[src/rtl/prog_loader_pkg.sv]
// Shared types and widths for the boot-time program loader.
// The optional CSUM state exists only when PROG_LOADER_CHECKSUM_EN is defined.
package prog_loader_pkg;

    localparam int BYTE_W    = 8;
    localparam int WORD_W    = 32;
    localparam int HDR_BYTES = 2;

    typedef enum logic [2:0] {
        ST_IDLE   = 3'd0,
        ST_LEN_HI = 3'd1,
        ST_LEN_LO = 3'd2,
        ST_DATA   = 3'd3,
`ifdef PROG_LOADER_CHECKSUM_EN
        ST_CSUM   = 3'd4,
`endif
        ST_DONE   = 3'd5,
        ST_ERR    = 3'd6
    } state_t;

endpackage

[src/rtl/prog_loader_byte_packer.sv]
// Packs big-endian bytes into 32-bit words; word_done marks the 4th byte of each word.
// The completed word is presented combinationally so the caller can capture it on that same edge.
module byte_packer
    import prog_loader_pkg::*;
(
    input  logic              clk,
    input  logic              reset,
    input  logic              byte_en,
    input  logic [BYTE_W-1:0] byte_in,
    output logic [WORD_W-1:0] word,
    output logic              word_done
);

    logic [1:0]               cnt_q;
    logic [WORD_W-BYTE_W-1:0] asm_q;

    always_ff @(posedge clk or negedge reset) begin
        if (!reset) begin
            cnt_q <= '0;
            asm_q <= '0;
        end else if (byte_en) begin
            cnt_q <= cnt_q + 2'd1;
            asm_q <= {asm_q[WORD_W-2*BYTE_W-1:0], byte_in};
        end
    end

    assign word      = {asm_q, byte_in};
    assign word_done = byte_en && (cnt_q == 2'd3);

endmodule

[src/rtl/prog_loader.sv]
// Streams a length-prefixed program into instruction memory and holds the core in reset until done.
// Define PROG_LOADER_CHECKSUM_EN to require a trailing XOR checksum byte.
//
// state   | meaning
// IDLE    | one cycle after reset release
// LEN_HI  | waiting for word count MSB
// LEN_LO  | waiting for word count LSB, range check
// DATA    | receiving instruction bytes
// CSUM    | waiting for checksum byte (checksum builds only)
// DONE    | program loaded, core released
// ERR     | load aborted, core held
module prog_loader
    import prog_loader_pkg::*;
#(
    parameter logic [31:0] BASE_ADDR = 32'h0000_0000,
    parameter int          MAX_WORDS = 256
) (
    input  logic              clk,
    input  logic              reset,
    input  logic              rx_valid,
    input  logic [BYTE_W-1:0] rx_data,
    output logic              rx_ready,
    output logic              imem_we,
    output logic [31:0]       imem_addr,
    output logic [WORD_W-1:0] imem_wdata,
    output logic              cpu_reset,
    output logic              load_done,
    output logic              load_err
);

    localparam logic [16:0] MAX_LEN = 17'(MAX_WORDS);
`ifdef PROG_LOADER_CHECKSUM_EN
    localparam state_t ST_FINAL = ST_CSUM;
`else
    localparam state_t ST_FINAL = ST_DONE;
`endif

    state_t                      state_q, state_d;
    logic [HDR_BYTES*BYTE_W-1:0] len_q;
    logic [15:0]                 len_rx;
    logic [15:0]                 idx_q;
    logic                        accept, byte_en, word_done;
    logic [WORD_W-1:0]           word;

    assign accept  = rx_valid && rx_ready;
    assign byte_en = accept && (state_q == ST_DATA);
    assign len_rx  = {len_q[15:8], rx_data};

    byte_packer u_packer (
        .clk       (clk),
        .reset     (reset),
        .byte_en   (byte_en),
        .byte_in   (rx_data),
        .word      (word),
        .word_done (word_done)
    );

`ifdef PROG_LOADER_CHECKSUM_EN
    logic [BYTE_W-1:0] csum_q;

    always_ff @(posedge clk or negedge reset) begin
        if (!reset)
            csum_q <= '0;
        else if (byte_en)
            csum_q <= csum_q ^ rx_data;
    end
`endif

    always_comb begin
        state_d   = state_q;
        rx_ready  = 1'b0;
        cpu_reset = 1'b1;
        load_done = 1'b0;
        load_err  = 1'b0;
        case (state_q)
            ST_IDLE:   state_d = ST_LEN_HI;
            ST_LEN_HI: begin
                rx_ready = 1'b1;
                if (rx_valid) state_d = ST_LEN_LO;
            end
            ST_LEN_LO: begin
                rx_ready = 1'b1;
                if (rx_valid) begin
                    if ({1'b0, len_rx} > MAX_LEN) state_d = ST_ERR;
                    else if (len_rx == 16'd0)     state_d = ST_FINAL;
                    else                          state_d = ST_DATA;
                end
            end
            ST_DATA: begin
                rx_ready = 1'b1;
                if (word_done && (idx_q == len_q - 16'd1)) state_d = ST_FINAL;
            end
`ifdef PROG_LOADER_CHECKSUM_EN
            ST_CSUM: begin
                rx_ready = 1'b1;
                if (rx_valid) state_d = (rx_data == csum_q) ? ST_DONE : ST_ERR;
            end
`endif
            ST_DONE: begin
                cpu_reset = 1'b0;
                load_done = 1'b1;
            end
            ST_ERR:  load_err = 1'b1;
            default: state_d  = ST_IDLE;
        endcase
    end

    // The write register is loaded on the 4th-byte edge, so a byte arriving during the strobe cannot disturb it.
    always_ff @(posedge clk or negedge reset) begin
        if (!reset) begin
            state_q    <= ST_IDLE;
            len_q      <= '0;
            idx_q      <= '0;
            imem_we    <= 1'b0;
            imem_addr  <= '0;
            imem_wdata <= '0;
        end else begin
            state_q <= state_d;
            imem_we <= word_done;
            if (accept && (state_q == ST_LEN_HI)) len_q <= {rx_data, 8'h00};
            if (accept && (state_q == ST_LEN_LO)) len_q <= len_rx;
            if (word_done) begin
                imem_wdata <= word;
                imem_addr  <= BASE_ADDR + {14'd0, idx_q, 2'b00};
                idx_q      <= idx_q + 16'd1;
            end
        end
    end

endmodule
[config.mk]
export PLATFORM = asap7
export DESIGN_NAME = prog_loader
export DESIGN_NICKNAME = d
export VERILOG_FILES = /design/src/rtl/prog_loader_pkg.sv /design/src/rtl/prog_loader_byte_packer.sv /design/src/rtl/prog_loader.sv
export SDC_FILE = /design/constraint.sdc
export NUM_CORES = 1
export LEC_CHECK = 0
export ABC_AREA = 0
export BUFFER_PORTS_ARGS = -buffer_cell BUFx2_ASAP7_75t_R
export CORE_MARGIN = 2
export CORE_UTILIZATION = 55
export CORNER = WC
export CTS_CLUSTER_SIZE = 20
export DETAILED_ROUTE_END_ITERATION = 6
export PLACE_DENSITY = 0.79
export RECOVER_POWER = 50
export SYNTH_ARGS = -nofsm -noshare
export SYNTH_HDL_FRONTEND = slang
export SYNTH_HIERARCHICAL = 1
export SYNTH_MINIMUM_KEEP_SIZE = 0
export SYNTH_SLANG_ARGS = --single-unit
[constraint.sdc]
# times in ps, capacitances in fF
create_clock -name clk -period 1580 [get_ports clk]
set_input_delay 316 -clock clk [delete_from_list [all_inputs] [get_ports clk]]
set_output_delay 316 -clock clk [all_outputs]
set_load 3 [all_outputs]
==> reports/qor.txt, run 1 <==
Status = finished with violations
Failing checks = max-slew violations
CTS max path bufs = 2
Multi-input gate area = 31.07 sq um
Die area = 262.0 sq um
RSZ-0062 raised after global routing = false
# diodes = 0
Finish-stage setup viols = 0
Largest net degree at the start of global routing = 101
Worst setup path end = state_q[0]
Final antenna-violating net count = 0
P_leak = 0.7593 uW
Most frequent cell after synthesis = DFFASRHQNx1
Arr. time, crit path = 962 ps
Root buffer cell = BUFx4
Worst R2R Start = state_q[2]
Mapped Cells = 564
# IOs = 80
DRC violations left = 0
# rows = 44
Reg clk slew, reported paths = 45 ps
Global placer's final weighted congestion = 0.5542
Worst-Skew Late Latency = 98 ps
Synth area leader = DFFASRHQNx1
GRT overflow = 0
Worst clock skew = 7.239 ps
Pre-antenna DRT Iters = 2
Final nets = 724
Worst Tran Pin Value = 498.4 ps
# H-tree levels = 3
WP data required = 1670 ps
Crit path buffers/inverters = 2
Worst IR drop on VDD = 0.8320 mV
Synth top area share = 51.06%
Cell area after synthesis = 81.66 sq um
CTS tree = built
Crit path launch = rx_valid
Final wirelength = 1.446 mm
Max cap viols = 0
Post-route cell area = 91.68 sq um
Synth async-reset ratio = 100.0%
Initial DRC Count = 168
Worst setup EP type = flop
Share of layout cells above drive strength 1 = 24.37%
Dpl hpwl = 1.057 mm
Yosys Warn Count = 33
Final hold vios = 0
First-pass GRT wire length = 2.345 mm
Seq/Total Area, Yosys = 51.06%
Largest delay share family, worst path = simple AND/OR/NAND/NOR gates
Vias post-DR = 5129
CP Class = input port to flop
Total Neg Setup Slack = 0 ps
Startpoint Class = input port
Crit-path max cell delay = 86 ps
Switch share = 37.64%
Sw Pwr = 114.3 uW
CTS Buf Count = 9
Int Power = 188.6 uW
Top_reg_cell synth = DFFASRHQNx1
Crit. path cell count = 11
Synth cell types = 35
Dpl ws = 584.1 ps
Register Area = 41.70 sq um
Flops & latches, synth = 110
Vert. Die Dim = 16.19 um
All-layer global routing usage = 6.738%
Vias in the first global route = 4675
Synth cell count leaders = DFFASRHQNx1 (110), INVx1 (97), NOR2x1 (57), AO21x1 (47), BUFx2 (42)
# resized after CTS = 0
Core ar. = 143.7 sq um
Area after DPL = 90.03 sq um
Slew HR = -55.74%
CP Cell Sequence = BUFx2 > AND2x2 > AND2x2 > AND3x1 > BUFx6f > OAI21x1 > AO221x1 > OR5x1 > OR4x1 > OA21x2 > OA211x2
Power density over the cells = 3313 nW/um^2
Final period utilization = 55.15%
Drt wl/cell = 1.794 um
Final WS setup = 708.7 ps
Reg2reg end = state_q[0]
Comb pwr share = 46.1%
Fillcell total = 804
Clock share of power = 11.1%
Most used cell, CP = AND2x2
Pins over their slew limit = 72
Synthesis-to-layout area growth = 12.27%
Hold_buf cts = 0
Worst reg2reg setup slack = 809 ps
Final min period = 871.3 ps
Vias per cell = 6.364
Portion of total power attributed to sequential cells = 42.8%
# Post-CTS Setup Buffers = 0
Clock sink total = 110
Number of port buffers = 63
Chip width = 16.19 um
Initial Utilization = 56.83%
Critical-path top delay cell = BUFx6f
Synth area leaders = DFFASRHQNx1 (51%), NOR2x1 (6.1%), INVx1 (5.2%)
Hold Crit Class = flop to flop
Syn Area/Cell = 0.1448 sq um
R2r worst-path depth = 10
Max Fclk = 1.148 GHz
CP max FO = 100
## worst min path at each step
stage / startpoint / end / slack (ps) / depth (start not counted)
detailed placement: u_packer/cnt_q[0] / u_packer/cnt_q[0] / 88 / 1
floorplan: u_packer/cnt_q[0] / u_packer/cnt_q[0] / 83 / 1
global placement: u_packer/cnt_q[0] / u_packer/cnt_q[0] / 87 / 1
global route: u_packer/cnt_q[0] / u_packer/cnt_q[0] / 92 / 1
CTS: u_packer/cnt_q[0] / u_packer/cnt_q[0] / 89 / 1
finish: u_packer/cnt_q[0] / u_packer/cnt_q[0] / 88 / 1
## metrics by stage
stage	util [%]	cells	power [uW]	hold slack, ps
final	63.80	806	303.7	88.32
after global routing	63.80	806	316.1	92.48
after CTS	63.84	806	305.1	88.86
after detailed placement	62.65	790	272.2	88.35
after global placement	62.65	790	269.8	86.83
after floorplan	-	687	246.1	83.14
## area by class of cell
cell class | count | area share (%)
flip-flops and latches | 110 | 45.48
well taps | 88 | 2.799
tie cells | 126 | 6.011
inverters | 97 | 4.628
multi-input cells | 303 | 33.89
clock inverters | 4 | 0.3976
repair buffers | 66 | 5.328
clock buffers | 12 | 1.463
## power by group through the flow
stage / clock network, uW / logic [uW] / registers [uW]
CTS: 34.2 / 141 / 130
global placement: 0 / 138 / 131
global route: 36.1 / 148 / 132
floorplan: 0 / 120 / 126
finish: 33.8 / 140 / 130
detailed placement: 0 / 140 / 132
## layer usage
| layer | share of wire (%) | GRT usage (%) | wire (um) |
|---|---|---|---|
| M6 | 0 | 0 | 0 |
| M4 | 10 | 2.146 | 147 |
| M7 | 0 | 0 | 0 |
| M3 | 50 | 13.31 | 721 |
| M5 | 3.0 | 1.938 | 43 |
| M2 | 37 | 15.52 | 534 |
## worst register-to-register path: cells and delay by family (launching register included)
family                 cells  stage delay, ps
and+or+nand+nor            5             351
AOI/OAI and AO/OA          4             202
DFF                        1             129
buffers and inverters      1              86
## flip-flops by register name (all words and copies together), names as in the netlist
register / count
imem_wdata: 32
u_packer/asm_q: 24
idx_q: 16
imem_addr: 16
len_q: 16
state_q: 3
u_packer/cnt_q: 2
imem_we: 1
## cells in the final DEF (no fill, tap or decap), drive strengths merged, types with 2 or more instances in the layout
cell type / n
AND2: 9
AND3: 15
AND4: 6
AND5: 3
AO21: 55
AO22: 8
AO221: 3
AOI21: 4
BUF: 78
DFFASRHQN: 110
INV: 101
NAND2: 36
NOR2: 58
OA21: 36
OA211: 5
OAI21: 7
OR2: 4
OR3: 12
OR4: 5
OR5: 2
TIEHI: 110
TIELO: 16
XNOR2: 17
XOR2: 14
## logic make-up (layout without fill, tap and decap cells)
logic type / Yosys count / count (layout) / share of synthesized area, %
AND/OR/NAND/NOR: 152 / 152 / 16.91
buffers and inverters: 148 / 179 / 10.73
AO/OA/AOI/OAI: 120 / 120 / 15.03
flip-flops: 110 / 110 / 51.06
XOR/XNOR: 31 / 31 / 6.106
other: 3 / 126 / 0.1607
No activity file was read; power rests on OpenSTA's default activity.
==> run 2, diff against run 1 <==
- CORE_UTILIZATION: 55 -> 53
- clock period: 1580 -> 795 ps (I/O delays scaled with it)
==> reports/qor.txt, run 2 (synthesis gave the netlist of run 1 again) <==
Chip width = 16.41 um (was 16.19 um)
Max cap viols = 0 (unchanged)
Portion of total power attributed to sequential cells = 42.5% (was 42.8%)
First-pass GRT wire length = 2.264 mm (was 2.345 mm)
Vias per cell = 6.286 (was 6.364)
Number of port buffers = 63 (unchanged)
CTS Buf Count = 9 (unchanged)
Pre-antenna DRT Iters = 4 (was 2)
Initial DRC Count = 163 (was 168)
Design Power = 607.5 uW (was 303.7 uW)
# IOs = 80 (unchanged)
Die area = 269.4 sq um (was 262.0 sq um)
# H-tree levels = 3 (unchanged)
Vias in the first global route = 4562 (was 4675)
Finish-stage setup viols = 0 (unchanged)
Failing checks = max-slew violations (unchanged)
Worst Tran Pin Value = 588.9 ps (was 498.4 ps)
Max Fclk = 1.482 GHz
Pins over their slew limit = 89 (was 72)
Initial Utilization = 54.59% (was 56.83%)
Slew HR = -84.02% (was -55.74%)
Worst setup EP type = flop (unchanged)
Hold Crit Class = flop to flop (unchanged)
Reg clk slew, reported paths = 50 ps (was 45 ps)
Largest register FFs = 32 (unchanged)
Comb pwr share = 45.7% (was 46.1%)
# resized after CTS = 0 (unchanged)
CP Class = flop to flop (was input port to flop)
Share of layout cells above drive strength 1 = 24.48% (was 24.37%)
Sw Pwr = 230.2 uW (was 114.3 uW)
Core ar. = 149.6 sq um (was 143.7 sq um)
Fillcell total = 785 (was 804)
Worst clock skew = 9.172 ps (was 7.239 ps)
Synthesis-to-layout area growth = 13.35% (was 12.27%)
Hold_buf cts = 0 (unchanged)
Largest net degree at the start of global routing = 100 (was 101)
# Post-CTS Setup Buffers = 0 (unchanged)
Final nets = 725 (was 724)
CP max FO = 8 (was 100)
Largest Register = imem_wdata (unchanged)
Arr. time, crit path = 748 ps (was 962 ps)
All-layer global routing usage = 6.445% (was 6.738%)
Final min period = 674.6 ps
Startpoint Class = flop (was input port)
Global placer's final weighted congestion = 0.5777 (was 0.5542)
# diodes = 0 (unchanged)
Worst-Skew Late Latency = 100 ps (was 98 ps)
Clock share of power = 11.9% (was 11.1%)
Final antenna-violating net count = 0 (unchanged)
Multi-input gate area = 31.07 sq um (unchanged)
Register Area = 41.70 sq um (unchanged)
CTS tree = built (unchanged)
Dpl hpwl = 1.014 mm (was 1.057 mm)
GRT overflow = 0 (unchanged)
Power density over the cells = 6563 nW/um^2 (was 3313 nW/um^2)
Vert. Die Dim = 16.41 um (was 16.19 um)
# rows = 45 (was 44)
Util after Layout = 61.88% (was 63.80%)
P_leak = 0.7653 uW (was 0.7593 uW)
Final hold vios = 0 (unchanged)
CTS max path bufs = 2 (unchanged)
Drt wl/cell = 1.756 um (was 1.794 um)
RSZ-0062 raised after global routing = false (unchanged)
Final period utilization = 84.86%
Root buffer cell = BUFx4 (unchanged)
DRC violations left = 0 (unchanged)
Commonest cells after routing, fill and taps aside = DFFASRHQNx1 (110), TIEHIx1 (110), INVx1 (97), BUFx2 (65), NOR2x1 (57) (was DFFASRHQNx1 (110), TIEHIx1 (110), INVx1 (97), BUFx2 (66), NOR2x1 (57))
Top Registers = imem_wdata: 32 flops, u_packer/asm_q: 24 flops (unchanged)
Vias post-DR = 5085 (was 5129)
WP data required = 868 ps (was 1670 ps)
Final wirelength = 1.421 mm (was 1.446 mm)
Clock sink total = 110 (unchanged)
Total Neg Setup Slack = 0 ps (unchanged)
Worst IR drop on VDD = 1.524 mV (was 0.8320 mV)
Status = finished with violations (unchanged)
Int Power = 376.6 uW (was 188.6 uW)
Switch share = 37.89% (was 37.64%)
[run 2: changes by cell type in the layout (fill, tap and decap cells not counted), sizes merged]
cell	delta
CKINVDC	+3
INV	-2
[run 2: power by group through the flow]
stage	logic (uW)	registers [uW]	clock network (uW)
final	277	258	72.2
after global routing	293	263	77.2
after CTS	280	258	73.6
after detailed placement	278	262	0
after global placement	275	261	0
after floorplan	238	250	0
[run 2: worst paths after layout]
check / from / to / slack [ps] / cells past startpoint
worst min register to register: u_packer/cnt_q[0] / u_packer/cnt_q[0] / 89 / 1
max in group asynchronous: reset / len_q[0] / 308 / 2
worst max register to register: state_q[2] / idx_q[15] / 120 / 9
worst min-delay path: u_packer/cnt_q[0] / u_packer/cnt_q[0] / 89 / 1
worst max-delay path: state_q[2] / idx_q[15] / 120 / 9
min in group asynchronous: reset / imem_addr[17] / 198 / 1
[run 2: area by class of cell]
| cell class | count | area share, % |
|---|---|---|
| Tap cell | 90 | 2.835 |
| Timing Repair Buffer | 67 | 5.371 |
| Sequential cell | 110 | 45.05 |
| Multi-Input combinational cell | 303 | 33.56 |
| Clock inverter | 5 | 1.244 |
| Clock buffer | 11 | 1.402 |
| Tie cell | 126 | 5.954 |
| Inverter | 97 | 4.583 |
[run 2: metrics by stage]
stage | hold slack, ps | setup slack, ps | cells | instance area, sq um
floorplan | 83.14 | 19.72 | 687 | 87.04
finish | 88.97 | 120.4 | 809 | 92.57
global placement | 86.53 | 84.14 | 793 | 90.16
detailed placement | 89.03 | 75.84 | 793 | 90.16
global route | 83.54 | 102.4 | 809 | 92.57
CTS | 85.87 | 121.5 | 809 | 92.61
[run 2: metal layers]
layer	vias up	global-route usage [%]	wire length, um
M7	-	0	0
M6	0	0	0
M5	0	2.023	48
M4	62	1.945	145
M3	296	12.78	705
M2	2804	14.73	522
M1	1923	-	-
[run 2: critical path, cell delays in order, from the launching register on]
cell and delay (ps):
DFFASRHQNx1 129, AND2x2 56, AND2x2 36, AND3x1 58, NAND2x1 24, OR3x1 65, OR5x1 94, OR3x1 66
OR4x1 66, XOR2x2 52
==> run 3, diff against run 2 <==
- clock period: 795 -> 545 ps (I/O delays scaled with it)
==> reports/qor.txt, run 3 (synthesis gave the netlist of run 1 again) <==
Drt wl/cell = 1.743 um (was 1.756 um)
Root buffer cell = BUFx4 (unchanged)
Worst IR drop on VDD = 2.500 mV (was 1.524 mV)
Max cap viols = 0 (unchanged)
# rows = 45 (unchanged)
All-layer global routing usage = 6.702% (was 6.445%)
# diodes = 0 (unchanged)
M4 GRT Util = 1.974% (was 1.945%)
Reg clk slew, reported paths = 48 ps (was 50 ps)
Worst Tran Pin Value = 520.2 ps (was 588.9 ps)
Area after DPL = 92.36 sq um (was 90.16 sq um)
Slew HR = -62.56% (was -84.02%)
Worst setup EP type = flop (unchanged)
Pins over their slew limit = 79 (was 89)
Core ar. = 149.6 sq um (unchanged)
RSZ-0062 raised after global routing = true (was false)
First-pass GRT wire length = 2.370 mm (was 2.264 mm)
GR Util M3 = 13.15% (was 12.78%)
Final WS setup = -1.158 ps (was 120.4 ps)
Layout Cells excl Fill = 837 (was 809)
Final hold vios = 0 (unchanged)
Global placer's final weighted congestion = 0.5715 (was 0.5777)
# H-tree levels = 3 (unchanged)
Arr. time, crit path = 617 ps (was 748 ps)
CP Class = flop to flop (unchanged)
Vias per cell = 6.162 (was 6.286)
Commonest cells after routing, fill and taps aside = DFFASRHQNx1 (110), TIEHIx1 (110), INVx1 (97), BUFx2 (96), NOR2x1 (57) (was DFFASRHQNx1 (110), TIEHIx1 (110), INVx1 (97), BUFx2 (65), NOR2x1 (57))
M2 Use GR = 15.56% (was 14.73%)
P_leak = 0.7990 uW (was 0.7653 uW)
Final min period = 546.2 ps (was 674.6 ps)
GR peak layer = M2 (unchanged)
Share of layout cells above drive strength 1 = 27.58% (was 24.48%)
Finish-stage setup viols = 1 (was 0)
WP data required = 615 ps (was 868 ps)
Post-route cell area = 93.97 sq um (was 92.57 sq um)
GRT overflow = 0 (unchanged)
CTS tree = built (unchanged)
Worst clock skew = 8.193 ps (was 9.172 ps)
Hold Crit Class = input port to flop (was flop to flop)
DRC violations left = 0 (unchanged)
Number of port buffers = 63 (unchanged)
Final antenna-violating net count = 0 (unchanged)
Final nets = 754 (was 725)
Final wirelength = 1.459 mm (was 1.421 mm)
Status = finished with violations (unchanged)
Vias in the first global route = 4812 (was 4562)
Synthesis-to-layout area growth = 15.07% (was 13.35%)
Pre-antenna DRT Iters = 4 (unchanged)
Hold_buf cts = 0 (unchanged)
Largest register FFs = 32 (unchanged)
CP max FO = 4 (was 8)
Clock sink total = 110 (unchanged)
Top Registers = imem_wdata: 32 flops, u_packer/asm_q: 24 flops (unchanged)
Largest net degree at the start of global routing = 79 (was 100)
Dpl hpwl = 1.078 mm (was 1.014 mm)
Worst-Skew Late Latency = 98 ps (was 100 ps)
Power density over the cells = 9470 nW/um^2 (was 6563 nW/um^2)
Startpoint Class = flop (unchanged)
Max Fclk = 1.831 GHz (was 1.482 GHz)
Chip width = 16.41 um (unchanged)
Total Neg Setup Slack = -1.158 ps (was 0 ps)
# IOs = 80 (unchanged)
Vert. Die Dim = 16.41 um (unchanged)
Final period utilization = 100.2% (was 84.86%)
Initial Utilization = 54.59% (unchanged)
CTS Buf Count = 9 (unchanged)
Vias post-DR = 5158 (was 5085)
Initial DRC Count = 196 (was 163)
Die area = 269.4 sq um (unchanged)
CTS max path bufs = 2 (unchanged)
Largest Register = imem_wdata (unchanged)
Failing checks = max-slew violations, negative setup slack (was max-slew violations)
Placed Cells = 820 (was 793)
-- run 3: cell count changes in the layout (fill, tap and decap cells not counted), moves of 2 or more --
cell and change:
AND2x2 -2, AND2x4 +2, BUFx2 +31, INVx6 +2
-- run 3: worst max-delay path, stage by stage, from the launching register on --
cell,delay (ps)
DFFASRHQNx1,108
NOR2x1,29
AND2x4,35
AND3x4,44
NAND2x2,14
OR3x1,50
OR5x1,68
OR3x1,60
OR4x1,59
XOR2x2,51
-- run 3: worst paths after layout --
path	start	endpoint	slack, ps	cells after the start
hold / removal	rx_data[4]	imem_wdata[4]	42	2
max in group asynchronous	reset	imem_addr[5]	142	2
hold reg to reg	u_packer/asm_q[10]	u_packer/asm_q[18]	95	2
min in group asynchronous	reset	imem_addr[15]	124	1
setup reg to reg	state_q[1]	idx_q[15]	-1	9
setup / recovery	state_q[1]	idx_q[15]	-1	9
-- run 3: per-stage QoR --
stage          setup WS [ps]  hold slack (ps)  total power [uW]  utilization [%]
2_1_floorplan         -130.8            80.75             715.4                -
3_3_place_gp          -35.01            100.3             796.6            61.74
3_5_place_dp          -41.19            100.5             804.1            61.74
4_1_cts              -0.4421            40.66             893.8            62.86
5_1_grt               -8.615            37.04             926.7            62.82
6_report              -1.158            42.09             889.9            62.82
-- run 3: area by class of cell --
| class | count | area (sq um) |
|---|---|---|
| Sequential cell | 110 | 41.70 |
| Tap cell | 90 | 2.624 |
| Multi-Input combinational cell | 303 | 31.36 |
| Clock inverter | 4 | 0.4082 |
| Fill cell | 826 | 55.62 |
| Tie cell | 126 | 5.511 |
| Clock buffer | 11 | 1.064 |
| Inverter | 97 | 4.243 |
| Timing Repair Buffer | 96 | 7.057 |
-- run 3: power by group --
group / internal (uW) / switching, uW / leakage [uW]
combinational: 216 / 220 / 0.501
sequential: 305 / 57.0 / 0.274
clock: 30.1 / 60.7 / 0.0238
-- run 3: layer usage --
metal | share of wire (%) | wire, um
M2 | 38 | 554
M4 | 9.9 | 145
M7 | 0 | 0
M3 | 49 | 710
M5 | 3.3 | 48
M6 | 0 | 0
-- run 3: repair_timing --
action | in CTS | in global routing
setup buffers | 1 | 1
gates resized for setup | 2 | 0
pin swaps | 1 | 1
endpoints found under the setup margin | 5 | 1
